## config.mk

```make
export PLATFORM = asap7
export DESIGN_NAME = spi_sd_cmd_receiver
export DESIGN_NICKNAME = d
export VERILOG_FILES = /design/src/rtl/spi_sd_cmd_receiver.sv
export SDC_FILE = /design/constraint.sdc
export NUM_CORES = 1
export LEC_CHECK = 0
export BUFFER_PORTS_ARGS = -buffer_cell BUFx4_ASAP7_75t_R
export CAP_MARGIN = 20
export CELL_PAD_IN_SITES_DETAIL_PLACEMENT = 1
export CELL_PAD_IN_SITES_GLOBAL_PLACEMENT = 2
export CORE_AREA = 3 3 15.3 15.5
export CORNER = WC
export DETAILED_ROUTE_END_ITERATION = 12
export DIE_AREA = 0 0 18.3 18.5
export HOLD_SLACK_MARGIN = 12.0
export PLACE_DENSITY_LB_ADDON = 0.12
export SLEW_MARGIN = 10
export SYNTH_ARGS = -nofsm -noshare
export SYNTH_HDL_FRONTEND = slang
export SYNTH_SLANG_ARGS = --single-unit
```

## constraint.sdc

```tcl
# times in ps, capacitances in fF
create_clock -name clock -period 410 [get_ports clock]
set_input_delay 123 -clock clock [delete_from_list [all_inputs] [get_ports clock]]
set_output_delay 123 -clock clock [all_outputs]
set_load 1 [all_outputs]
```

## src/rtl/spi_sd_cmd_receiver.sv

```systemverilog
// SPI-slave receiver for SD command frames: decodes the 6-bit index and 32-bit argument
// in the system clock domain. Optional sticky LED flags behind SPI_RX_LED_DEBUG_EN.
module spi_sd_cmd_receiver (
    input  logic        clock,
    input  logic        reset,
    input  logic        io_SPI_CLK,
    input  logic        io_SPI_CS,
    input  logic        io_SPI_DI,
    output logic        io_SPI_DO,
    input  logic        io_DO,
    output logic        io_DI,
    output logic        io_CommandReadFinished,
    output logic        io_ArgumentReadFinished,
    output logic        io_ReadSuccess,
    output logic [5:0]  io_Command,
    output logic [31:0] io_CommandArgument,
    output logic [2:0]  io____state,
    output logic [2:0]  io____counter,
    output logic [7:0]  io____buffer,
    output logic        io_CMD0,
    output logic        io_CMD8,
    output logic        io_ACMD41,
    output logic        io_CMD16
);

    typedef enum logic [2:0] {
        S_IDLE = 3'd0,
        S_TX   = 3'd1,
        S_CMD  = 3'd2,
        S_ARG  = 3'd3,
        S_CRC  = 3'd4
    } state_t;

    state_t      r_state, w_state_nxt;
    logic [2:0]  r_cnt, w_cnt_nxt;
    logic [1:0]  r_byte, w_byte_nxt;
    logic [7:0]  r_buf, w_buf_nxt;
    logic [5:0]  r_cmd, w_cmd_nxt;
    logic [31:0] r_arg, w_arg_nxt;
    logic        r_crf, w_crf_nxt;
    logic        r_arf, w_arf_nxt;
    logic        r_rs, w_rs_nxt;
    logic        r_spi_clk_q;
    logic        w_sample;

    // A bit is taken only on a detected SPI_CLK rising edge while selected.
    assign w_sample = io_SPI_CLK & ~r_spi_clk_q & ~io_SPI_CS;

    always_ff @(posedge clock or posedge reset) begin
        if (reset) begin
            r_spi_clk_q <= 1'b0;
            r_state     <= S_IDLE;
            r_cnt       <= 3'd0;
            r_byte      <= 2'd0;
            r_buf       <= 8'd0;
            r_cmd       <= 6'd0;
            r_arg       <= 32'd0;
            r_crf       <= 1'b0;
            r_arf       <= 1'b0;
            r_rs        <= 1'b0;
        end else begin
            r_spi_clk_q <= io_SPI_CLK;
            r_state     <= w_state_nxt;
            r_cnt       <= w_cnt_nxt;
            r_byte      <= w_byte_nxt;
            r_buf       <= w_buf_nxt;
            r_cmd       <= w_cmd_nxt;
            r_arg       <= w_arg_nxt;
            r_crf       <= w_crf_nxt;
            r_arf       <= w_arf_nxt;
            r_rs        <= w_rs_nxt;
        end
    end

    always_comb begin
        w_state_nxt = r_state;
        w_cnt_nxt   = r_cnt;
        w_byte_nxt  = r_byte;
        w_buf_nxt   = r_buf;
        w_cmd_nxt   = r_cmd;
        w_arg_nxt   = r_arg;
        w_crf_nxt   = r_crf;
        w_arf_nxt   = r_arf;
        w_rs_nxt    = r_rs;
        if (io_SPI_CS) begin
            // Deselect aborts any frame but leaves the status flags visible.
            w_state_nxt = S_IDLE;
            w_cnt_nxt   = 3'd0;
            w_byte_nxt  = 2'd0;
        end else if (w_sample) begin
            w_buf_nxt = {r_buf[6:0], io_SPI_DI};
            case (r_state)
                S_IDLE: begin
                    if (!io_SPI_DI) begin
                        w_state_nxt = S_TX;
                        w_crf_nxt   = 1'b0;
                        w_arf_nxt   = 1'b0;
                        w_rs_nxt    = 1'b0;
                    end
                end
                S_TX: begin
                    w_cnt_nxt   = 3'd0;
                    w_state_nxt = io_SPI_DI ? S_CMD : S_IDLE;
                end
                S_CMD: begin
                    w_cmd_nxt[r_cnt] = io_SPI_DI;
                    if (r_cnt == 3'd5) begin
                        w_crf_nxt   = 1'b1;
                        w_state_nxt = S_ARG;
                        w_cnt_nxt   = 3'd0;
                        w_byte_nxt  = 2'd0;
                    end else begin
                        w_cnt_nxt = r_cnt + 3'd1;
                    end
                end
                S_ARG: begin
                    w_arg_nxt[{r_byte, r_cnt}] = io_SPI_DI;
                    w_cnt_nxt = r_cnt + 3'd1;
                    if (r_cnt == 3'd7) begin
                        w_byte_nxt = r_byte + 2'd1;
                        if (r_byte == 2'd3) begin
                            w_arf_nxt   = 1'b1;
                            w_state_nxt = S_CRC;
                            w_cnt_nxt   = 3'd0;
                        end
                    end
                end
                S_CRC: begin
                    // Six CRC bits are skipped; the seventh bit is the end bit.
                    if (r_cnt == 3'd6) begin
                        w_rs_nxt    = io_SPI_DI;
                        w_state_nxt = S_IDLE;
                        w_cnt_nxt   = 3'd0;
                    end else begin
                        w_cnt_nxt = r_cnt + 3'd1;
                    end
                end
                default: begin
                    w_state_nxt = S_IDLE;
                    w_cnt_nxt   = 3'd0;
                end
            endcase
        end
    end

    assign io_SPI_DO               = io_SPI_CS ? 1'b1 : io_DO;
    assign io_DI                   = io_SPI_DI;
    assign io_CommandReadFinished  = r_crf;
    assign io_ArgumentReadFinished = r_arf;
    assign io_ReadSuccess          = r_rs;
    assign io_Command              = r_cmd;
    assign io_CommandArgument      = r_arg;
    assign io____state             = r_state;
    assign io____counter           = r_cnt;
    assign io____buffer            = r_buf;

`ifdef SPI_RX_LED_DEBUG_EN
    logic r_rs_q, r_app, r_cmd0, r_cmd8, r_cmd16, r_acmd41;
    logic w_rs_rise;

    assign w_rs_rise = r_rs & ~r_rs_q;

    // Sticky per-command flags; 55 arms the ACMD prefix for exactly the next good frame.
    always_ff @(posedge clock or posedge reset) begin
        if (reset) begin
            r_rs_q   <= 1'b0;
            r_app    <= 1'b0;
            r_cmd0   <= 1'b0;
            r_cmd8   <= 1'b0;
            r_cmd16  <= 1'b0;
            r_acmd41 <= 1'b0;
        end else begin
            r_rs_q <= r_rs;
            if (w_rs_rise) begin
                case (r_cmd)
                    6'd0:    r_cmd0  <= 1'b1;
                    6'd8:    r_cmd8  <= 1'b1;
                    6'd16:   r_cmd16 <= 1'b1;
                    6'd41:   if (r_app) r_acmd41 <= 1'b1;
                    default: ;
                endcase
                r_app <= (r_cmd == 6'd55);
            end
        end
    end

    assign io_CMD0   = r_cmd0;
    assign io_CMD8   = r_cmd8;
    assign io_CMD16  = r_cmd16;
    assign io_ACMD41 = r_acmd41;
`else
    assign io_CMD0   = 1'b0;
    assign io_CMD8   = 1'b0;
    assign io_CMD16  = 1'b0;
    assign io_ACMD41 = 1'b0;
`endif

endmodule

```

==> key figures, run 1 <==
Finish
  • Share of cells above drive strength 1: 42.8%
  • # diodes: 0
  • Filler cells: 1017
  • P&R area growth vs syn: 35.0%
  • Finished Layout Cells: 627
  • Nets: 541
  • Fin util: 43.9%

Synth
  • Synthesis-stage register bit count: 58
  • Syn. warnings: 1
  • Asr flop ratio synth: 100%
  • Sequential fraction of the synthesis area: 45.4%
  • Dominant synthesized flop cell: DFFASRHQNx1
  • Synth unique cells: 34
  • Synth Area per Inst: 0.133 um2
  • Synthesized instance count: 365
  • Mapped cell area: 48.4 um2

CTS
  • CTS buffer count: 9
  • CTS clk-pin slew, worst paths: 30 ps
  • Max Buffers Root-to-Sink: 2
  • CTS sink count: 58
  • Hold Buf Count CTS: 0
  • Worst skew pair latency: 88 ps
  • Root Driver: BUFx4
  • CTS tree: built
  • Htree depth: 3

Worst setup path
  • Slowest cell delay on critical path: 96 ps
  • CP endpoint kind: flop
  • CP max stage cell: DFFASRHQNx1
  • Crit path top cell by count: BUFx3
  • Crit path kind: flop to flop
  • Crit path max fanout: 4
  • CP required: 473 ps
  • Worst EP arrival: 484 ps
  • Startpoint types: flop
  • Worst-path cell chain: BUFx3 > BUFx6f > AND4x1 > OR3x1 > AO221x1 > BUFx3 > NAND2x1 > OA211x2

Min path
  • Hold Path Class: input port to flop

STA
  • Final setup fails: 12
  • F_max: 2.37 GHz
  • Final Cycle Share: 103%
  • Fin Hold WS: 46.4 ps
  • RSZ-0062 raised after global routing: yes
  • Final min period: 421 ps
  • Fin worst setup slack: -11.3 ps
  • Clock skew: 5.17 ps
  • Endpoints failing hold: 0
  • Measured slew at the worst slew-check pin: 134 ps
  • Worst slew margin: 58.3%
  • Final Slew Violations: 0

Drt
  • Residual DRC: 0
  • Post-Route WL: 1.26 mm
  • Wire per inst: 2.00 um
  • Antenna Nets Post-Route: 0
  • Via density: 5.97
  • Vias: 3743
  • Iter 0 DRT Violations: 90
  • Pre-Repair DR Iteration Count: 4

Placed design
  • Placed insts: 591
  • Final GP Congestion: 0.493
  • DP Wirelength: 934 um
  • Port bufs: 62

Die
  • # rows: 45
  • Initial Utilization: 32.5%
  • Core ar.: 149 um2
  • Chip height: 18.5 um
  • Die area: 339 um2
  • # IOs: 67
  • Die W: 18.3 um

Power
  • LEAKAGE: 889 nW
  • Clock network fraction of design power: 39.2%
  • Share of total power in combinational logic: 20.0%
  • Pint: 161 uW
  • Switch share: 30.5%
  • Sw power: 70.9 uW
  • VDD IR max: 1420 uV
  • Total power: 233 uW
  • Flop pwr share: 40.8%
  • Pwr per Cell Area: 3560 mW/mm2

Job
  • # Max-Cap Violations: 0

Outcome
  • Status: finished, violations left
  • Failing checks: negative setup slack

GRT
  • Largest net degree at the start of global routing: 42
  • Overflow after GRT: 0
  • GR Util All Layers: 4.48%
  • Vias in the first global route: 3538
  • First-pass GRT wire length: 1.92 mm
worst max-delay path: cells and delay by family, from the launching register on:
kind            cells  cell delay, ps
buf+inv             3             108
compound gates      2             101
flops               1              96
simple gates        3              90
path summary, 6_finish.rpt:
path | slack, ps | cells after the start | start | end
max reg2reg | -11 | 8 | io____state[1] | io____state[0]
min in group asynchronous | 60 | 2 | reset | io_CommandArgument[9]
max in group asynchronous | 227 | 3 | reset | io____counter[1]
min reg2reg | 83 | 1 | io_ReadSuccess | io_ReadSuccess
max | -11 | 8 | io____state[1] | io____state[0]
min | 46 | 1 | io_SPI_CLK | r_spi_clk_q
cells in the final DEF, fill, tap and decap left out, types with 13 or more instances in the layout:
cell type    instances
NOR2x1              33
BUFx4               67
INVx1               55
BUFx3               13
BUFx2               46
OAI21x1             13
TIEHIx1             58
OA21x2              47
OR3x1               50
DFFASRHQNx1         58
BUFx6f              14
repair_timing:
item	in CTS	in global routing
setup endpoints to repair	48	36
gates resized for setup	25	8
setup buffers	13	9
gates cloned	1	0
pin swaps	8	20
metal layers:
layer  share of wire (%)  vias to the layer above  global-route usage [%]  wire length [um]
M7                     0                        -                       0                 0
M6                     0                        0                       0                 0
M5                   3.7                        0                    1.37                46
M4                   8.6                       45                    2.52               108
M3                    49                      136                    9.07               611
M2                    39                     2103                    8.84               490
M1                     -                     1459                       -                 -
metrics by stage:
step                      setup slack [ps]  setup TNS, ps  cell area, um2
after CTS                            -9.98          -85.9            64.4
after floorplan                      -16.3           -169            51.1
after global routing                 -21.7           -280            65.4
after detailed placement             -68.1          -2042            61.2
after global placement               -63.3          -1889            61.2
final                                -11.3          -81.9            65.4
layout make-up:
| cell class | count | area [um2] | share of cell area, % |
|---|---|---|---|
| well taps | 90 | 2.62 | 4.01 |
| tie cells | 62 | 2.71 | 4.15 |
| multi-input cells | 209 | 20.7 | 31.7 |
| repair buffers | 133 | 12.9 | 19.8 |
| flip-flops and latches | 58 | 22.0 | 33.6 |
| clock buffers | 13 | 1.41 | 2.16 |
| inverters | 62 | 2.97 | 4.55 |
cell usage after synthesis, types with 2 or more instances:
library cell | count | area [um2]
INVx1 | 59 | 2.58
DFFASRHQNx1 | 58 | 22.0
OR3x1 | 50 | 4.37
OA21x2 | 47 | 4.80
NOR2x1 | 37 | 3.24
BUFx2 | 20 | 1.46
OAI21x1 | 13 | 1.52
AND2x2 | 9 | 0.787
NAND2x1 | 9 | 0.787
OR5x1 | 9 | 1.05
BUFx3 | 8 | 0.700
OR2x2 | 7 | 0.612
AND3x1 | 4 | 0.350
BUFx4f | 4 | 0.467
OA211x2 | 4 | 0.467
AO21x1 | 3 | 0.262
OR4x1 | 3 | 0.306
AND4x1 | 2 | 0.204
AO221x1 | 2 | 0.292
AOI211x1 | 2 | 0.350
BUFx6f | 2 | 0.292
power by group through the flow:
| stage | Combinational (mW) | Clock, mW | Sequential, mW |
|---|---|---|---|
| after global routing | 0.0498 | 0.0983 | 0.0953 |
| after CTS | 0.0467 | 0.0935 | 0.0951 |
| final | 0.0465 | 0.0913 | 0.0951 |
| after global placement | 0.0443 | 0 | 0.0975 |
| after detailed placement | 0.0446 | 0 | 0.0976 |
| after floorplan | 0.0280 | 0 | 0.0973 |
flip-flops by register name, indices dropped and copies added (netlist names):
signal                   flops
io_ArgumentReadFinished      1
io_Command                   6
io_CommandArgument          32
io_CommandReadFinished       1
io_ReadSuccess               1
io____buffer                 8
io____counter                3
io____state                  3
r_byte                       2
r_spi_clk_q                  1
kinds of logic after synthesis:
family / share of synthesized area, %
AOI/OAI and AO/OA: 16.6
xor gates and xnor gates: 0.331
buffers and inverters: 12.5
DFF: 45.4
other: 0.181
and+or+nand+nor: 25.0
Note: power is estimated with default switching activity, not from simulation.
==> inputs of run 2 (changes only) <==
--- a/config.mk
+++ b/config.mk
@@ -15,6 +15,7 @@
 export DIE_AREA = 0 0 18.3 18.5
 export HOLD_SLACK_MARGIN = 12.0
 export PLACE_DENSITY_LB_ADDON = 0.12
+export REMOVE_ABC_BUFFERS = 1
 export SLEW_MARGIN = 10
 export SYNTH_ARGS = -nofsm -noshare
 export SYNTH_HDL_FRONTEND = slang
==> run 2 against run 1 <==
The run still ends with negative setup slack unresolved. Clock skew rose by 1.1 ps. Worst hold slack got worse by 0.99 ps. Sequential power about the same. Final cell count is 0.80% lower. Critical endpoint unchanged. Largest cell class unchanged. Highest routed layer unchanged.
==> key figures, run 2 (same netlist as run 1, synthesis figures left out) <==
Placed design
  • Placed insts: 589 (-0.34%)
  • DP Wirelength: 944 um (+1.1%)
  • Final GP Congestion: 0.513 (+4.1%)
  • Port bufs: 62 (unchanged)
  • Worst slack, placed: -74.6 ps (-6.46 ps)

GRT
  • Vias in the first global route: 3547 (+0.25%)
  • Largest net degree at the start of global routing: 26 (-38%)
  • First-pass GRT wire length: 1.93 mm (+0.78%)
  • GR Util All Layers: 4.51% (+0.031 points)
  • Overflow after GRT: 0 (unchanged)

Finish
  • Commonest cells after routing, fill and taps aside: 66 x BUFx4, 58 x DFFASRHQNx1, 58 x TIEHIx1, 56 x INVx1, 50 x OR3x1
  • Register area: 22.0 um2 (unchanged)
  • Filler cells: 999 (-1.8%)
  • Commonest non-fill, non-tap cell in the layout: BUFx4
  • Max reg flops: 32 (unchanged)
  • Finished Layout Cells: 622 (-0.80%)
  • Footprint of the multi-input gates: 20.6 um2 (-0.70%)
  • P&R area growth vs syn: 34.7%
  • Nets: 535 (-1.1%)
  • # diodes: 0 (unchanged)
  • Share of cells above drive strength 1: 41.9% (-0.91 points)

Die
  • Initial Utilization: 32.5% (unchanged)
  • Chip height: 18.5 um (unchanged)
  • Die W: 18.3 um (unchanged)
  • # IOs: 67 (unchanged)
  • # rows: 45 (unchanged)
  • Core ar.: 149 um2 (unchanged)
  • Die area: 339 um2 (unchanged)

CTS
  • Worst skew pair latency: 90 ps (+2 ps)
  • CTS buffer count: 9 (unchanged)
  • Htree depth: 3 (unchanged)
  • Hold Buf Count CTS: 0 (unchanged)
  • CTS tree: built
  • Max Buffers Root-to-Sink: 2 (unchanged)
  • CTS clk-pin slew, worst paths: 30 ps (about the same)
  • CTS sink count: 58 (unchanged)
  • Root Driver: BUFx4

Power
  • VDD IR max: 1310 uV (-7.8%)
  • Total power: 240 uW (+3.1%)
  • LEAKAGE: 893 nW (+0.40%)
  • Pwr per Cell Area: 3680 mW/mm2 (+3.3%)

Worst setup path
  • CP required: 493 ps (+20 ps)
  • Worst EP arrival: 503 ps (+19 ps)
  • Startpoint types: flop
  • Slowest cell delay on critical path: 113 ps (+17 ps)
  • CP max stage cell: DFFASRHQNx1
  • Crit path kind: flop to flop
  • Crit path max fanout: 5 (+1)
  • Worst-path cell chain: BUFx3 > AND4x1 > OR3x1 > AO221x1 > BUFx6f > AO21x1 > OA211x2
  • Top delay family on crit path: compound AO/OA/AOI/OAI gates
  • Worst path bufs/invs: 2 (-1)
  • CP endpoint kind: flop

STA
  • Measured slew at the worst slew-check pin: 157 ps (+23.8 ps)
  • RSZ-0062 raised after global routing: yes
  • Endpoints failing hold: 0 (unchanged)
  • Final min period: 420 ps (-1.14 ps)
  • Fin worst setup slack: -10.1 ps (+1.14 ps)
  • Final Cycle Share: 102% (-0.28 points)
  • Final setup fails: 25 (+13)
  • Fin Hold WS: 45.4 ps (-0.993 ps)
  • Final Slew Violations: 0 (unchanged)
  • Clock skew: 6.25 ps (+1.08 ps)
  • Worst slew margin: 50.9% (-7.4 points)
  • F_max: 2.38 GHz (+0.27%)

Job
  • # Max-Cap Violations: 0 (unchanged)

Drt
  • Via density: 6.03 (+1.0%)
  • Iter 0 DRT Violations: 76 (-16%)
  • M2 wire length: 495 um (+1.0%)
  • Residual DRC: 0 (unchanged)
  • M4 wire length: 87 um (-19%)
  • Post-Route WL: 1.25 mm (-0.88%)
  • Pre-Repair DR Iteration Count: 3 (-1)
  • Antenna Nets Post-Route: 0 (unchanged)
  • Wire per inst: 2.00 um (about the same)
  • DR WL M3: 608 um (-0.49%)
  • Vias: 3752 (+0.24%)

Min path
  • Hold Path Class: input port to flop

Outcome
  • Status: finished, violations left
  • Failing checks: negative setup slack
## run 2: final cells by class
type                       count  share of cell area (%)
sequential                    58                    33.7
clock inverter                 2                   0.224
tie                           62                    4.16
timing repair buffer         127                    19.5
multi-input combinational    209                    31.6
tap                           90                    4.02
clock buffer                  12                    2.21
inverter                      62                    4.54
## run 2: what timing repair did
item                                    4_1_cts  5_1_grt
cloned                                        1        0
setup buffers                                12        6
endpoints found under the setup margin       48       47
gates resized for setup                      23       12
pin swaps                                     8       10
## run 2: worst reg2reg max path, stage delays in order (launching register included)
cell,delay (ps)
DFFASRHQNx1,113
BUFx3,47
AND4x1,32
OR3x1,47
AO221x1,56
BUFx6f,31
AO21x1,38
OA211x2,49
## run 2: stage by stage
step / utilization, % / area (um2) / TNS [ps]
floorplan: - / 47.9 / -1813
global placement: 41.1 / 61.3 / -2160
detailed placement: 41.1 / 61.3 / -2259
CTS: 43.3 / 64.4 / -64.2
global route: 43.8 / 65.2 / -348
finish: 43.8 / 65.2 / -73.5
## run 2: worst paths after layout
kind | cells after the start | start | slack [ps] | endpoint
max in group asynchronous | 3 | reset | 235 | io_Command[5]
worst min-delay path | 1 | io_SPI_CLK | 45 | r_spi_clk_q
worst min register to register | 1 | io_ReadSuccess | 84 | io_ReadSuccess
worst max register to register | 7 | io____state[1] | -10 | io____state[0]
min in group asynchronous | 2 | reset | 62 | io_CommandArgument[1]
worst max-delay path | 7 | io____state[1] | -10 | io____state[0]
## run 2: report_power, final
part | switching, mW | leakage (nW) | internal (mW)
Combinational | 0.0244 | 743 | 0.0211
Clock | 0.0473 | 26.9 | 0.0515
Sequential | 0.00227 | 123 | 0.0925
Total | 0.0741 | 893 | 0.165
## run 2: layer usage
metal | share of wire, % | global-route usage (%) | vias up
M1 | - | - | 1448
M6 | 0 | 0 | 0
M3 | 49 | 9.12 | 128
M5 | 4.3 | 1.73 | 0
M7 | 0 | 0 | -
M4 | 7.0 | 1.87 | 55
M2 | 40 | 9.20 | 2121
==> inputs of run 3 (changes only) <==
--- a/config.mk
+++ b/config.mk
@@ -9,10 +9,10 @@
 export CAP_MARGIN = 20
 export CELL_PAD_IN_SITES_DETAIL_PLACEMENT = 1
 export CELL_PAD_IN_SITES_GLOBAL_PLACEMENT = 2
-export CORE_AREA = 3 3 15.3 15.5
+export CORE_AREA = 3 3 14.9 15.1
 export CORNER = WC
 export DETAILED_ROUTE_END_ITERATION = 12
-export DIE_AREA = 0 0 18.3 18.5
+export DIE_AREA = 0 0 17.9 18.1
 export HOLD_SLACK_MARGIN = 12.0
 export PLACE_DENSITY_LB_ADDON = 0.12
 export REMOVE_ABC_BUFFERS = 1
==> constraint.sdc (replaced) <==
# times in ps, capacitances in fF
create_clock -name clock -period 480 [get_ports clock]
set_input_delay 144 -clock clock [delete_from_list [all_inputs] [get_ports clock]]
set_output_delay 144 -clock clock [all_outputs]
set_load 1 [all_outputs]
==> run 3 against run 2 <==
The run now ends clean. Flip-flop and latch count is the same. Final area shrank 5.1%. Via count shrank 5.8%. Largest cell class unchanged. Core utilization grew 1.3 points. Highest routed layer unchanged. Combinational power shrank 22%. Total power shrank 10%.
==> key figures, run 3 (same netlist as run 1, synthesis figures left out) <==
Worst setup path
  • Top delay family on crit path: flip-flops
  • Crit path max fanout: 9 (+4)
  • Worst-path cell chain: BUFx3 > AND4x1 > OR3x1 > AO221x1 > BUFx2 > NAND2x1 > OA211x2
  • Setup crit start: io____state[2]
  • CP required: 544 ps (+51 ps)
  • Critical R2R Launch: io____state[2]
  • Worst EP arrival: 525 ps (+22 ps)
  • Crit path kind: flop to flop
  • CP max stage cell: DFFASRHQNx1
  • Slowest cell delay on critical path: 129 ps (+16 ps)
  • Worst path bufs/invs: 2 (unchanged)
  • Startpoint types: flop
  • CP endpoint kind: flop

Drt
  • Pre-Repair DR Iteration Count: 4 (+1)
  • M2 wire length: 488 um (-1.4%)
  • Vias: 3534 (-5.8%)
  • Wire per inst: 2.04 um (+1.7%)
  • Post-Route WL: 1.20 mm (-4.0%)
  • DR WL M3: 565 um (-7.1%)
  • M4 wire length: 89 um (+2.3%)
  • Antenna Nets Post-Route: 0 (unchanged)
  • Residual DRC: 0 (unchanged)
  • Iter 0 DRT Violations: 42 (-45%)
  • Highest Signal Layer: M5
  • Via density: 6.02 (-0.19%)

Finish
  • Finished Layout Cells: 587 (-5.6%)
  • Max reg flops: 32 (unchanged)
  • Commonest cells after routing, fill and taps aside: 71 x BUFx4, 58 x DFFASRHQNx1, 58 x TIEHIx1, 57 x INVx1, 50 x OR3x1
  • Share of cells above drive strength 1: 37.3% (-4.6 points)
  • P&R area growth vs syn: 27.8%
  • # diodes: 0 (unchanged)
  • Nets: 503 (-6.0%)
  • Commonest non-fill, non-tap cell in the layout: BUFx4

CTS
  • Max Buffers Root-to-Sink: 2 (unchanged)
  • Root Driver: BUFx4
  • Worst skew pair latency: 89 ps (about the same)
  • CTS sink count: 58 (unchanged)
  • CTS buffer count: 9 (unchanged)
  • CTS tree: built
  • Htree depth: 3 (unchanged)
  • CTS clk-pin slew, worst paths: 29 ps (-2 ps)

Placed design
  • Port bufs: 62 (unchanged)
  • DP Wirelength: 911 um (-3.5%)
  • Final GP Congestion: 0.508 (-0.94%)
  • Placed insts: 569 (-3.4%)

Die
  • Core ar.: 137 um2 (-7.8%)
  • Initial Utilization: 35.3% (+2.8 points)
  • Die W: 17.9 um (-2.2%)
  • Chip height: 18.1 um (-2.2%)
  • # IOs: 67 (unchanged)
  • Die area: 324 um2 (-4.3%)
  • # rows: 43 (-4.4%)

Min path
  • Worst Min Path Start: io_ReadSuccess
  • Hold Path Class: flop to flop

Power
  • VDD IR max: 1600 uV (+22%)
  • Share of total power in combinational logic: 16.6% (-2.7 points)
  • Sw power: 61.5 uW (-17%)
  • Clock network fraction of design power: 45.7% (+4.5 points)
  • Switch share: 28.5% (-2.4 points)
  • Pint: 154 uW (-6.9%)
  • Flop pwr share: 37.7% (-1.8 points)
  • LEAKAGE: 795 nW (-11%)
  • Pwr per Cell Area: 3490 mW/mm2 (-5.1%)

STA
  • Final Slew Violations: 0 (unchanged)
  • Measured slew at the worst slew-check pin: 168 ps (+10.6 ps)
  • F_max: 2.17 GHz (-8.8%)
  • Clock skew: 5.33 ps (-0.922 ps)
  • RSZ-0062 raised after global routing: no
  • Endpoints failing hold: 0 (unchanged)
  • Final min period: 461 ps (+40.7 ps)
  • Worst slew margin: 47.5% (-3.3 points)
  • Setup TNS: 0 ps (+73.5 ps)
  • Final setup fails: 0 (-100%)
  • Final Cycle Share: 96.0% (-6.5 points)

GRT
  • GR Util All Layers: 4.54% (+0.030 points)
  • Largest net degree at the start of global routing: 42 (+62%)
  • Vias in the first global route: 3418 (-3.6%)
  • Overflow after GRT: 0 (unchanged)
  • First-pass GRT wire length: 1.86 mm (-3.8%)

Outcome
  • Status: finished, final reports clean

Job
  • # Max-Cap Violations: 0 (unchanged)
-- run 3: power by group through the flow --
stage	Clock, mW	Sequential [mW]	Combinational, mW
floorplan	0	0.0837	0.0197
global placement	0	0.0835	0.0361
detailed placement	0	0.0836	0.0363
CTS	0.101	0.0816	0.0365
global route	0.104	0.0817	0.0387
finish	0.0987	0.0814	0.0359
-- run 3: repair_timing --
| item | 4_1_cts | 5_1_grt |
|---|---|---|
| hold buffers | 0 | 0 |
| gates resized for setup | 1 | 0 |
| setup buffers | 2 | 1 |
| endpoints found under the setup margin | 2 | 1 |
-- run 3: layer usage --
metal | GRT usage, % | vias up
M4 | 2.09 | 51
M7 | 0 | -
M1 | - | 1383
M3 | 8.76 | 119
M6 | 0 | 0
M5 | 1.81 | 0
M2 | 9.55 | 1981
-- run 3: area by class of cell --
| cell class | count | area [um2] |
|---|---|---|
| Clock buffer | 15 | 1.95 |
| Fill cell | 946 | 75.4 |
| Inverter | 62 | 2.90 |
| Multi-Input combinational cell | 208 | 20.3 |
| Sequential cell | 58 | 22.0 |
| Tap cell | 86 | 2.51 |
| Tie cell | 62 | 2.71 |
| Timing Repair Buffer | 96 | 9.51 |
-- run 3: worst paths after layout --
check                                              end  slack (ps)  cells past startpoint
worst min-delay path                    io_ReadSuccess          85                      1
worst min register to register          io_ReadSuccess          85                      1
min in group asynchronous       io_CommandArgument[25]          96                      2
max in group asynchronous               io_ReadSuccess         265                      3
worst max-delay path                    io____state[0]          19                      7
worst max register to register          io____state[0]          19                      7
-- run 3: metrics by stage --
stage	utilization [%]	power (mW)	instance area (um2)	hold WS, ps	worst slack (ps)
finish	45.1	0.216	61.9	85.0	19.1
global route	45.1	0.225	61.9	86.6	10.9
CTS	45.0	0.219	61.8	83.9	7.53
detailed placement	43.5	0.120	59.7	82.4	-14.9
global placement	43.5	0.120	59.7	82.7	-10.9
floorplan	-	0.103	47.9	79.1	-29.6
-- run 3: worst register-to-register path, delay by kind of cell, from the launching register on --
kind	cells	stage delay, ps
AND/OR/NAND/NOR	3	107
flip-flops	1	129
buffers and inverters	2	103
AO/OA/AOI/OAI	2	98
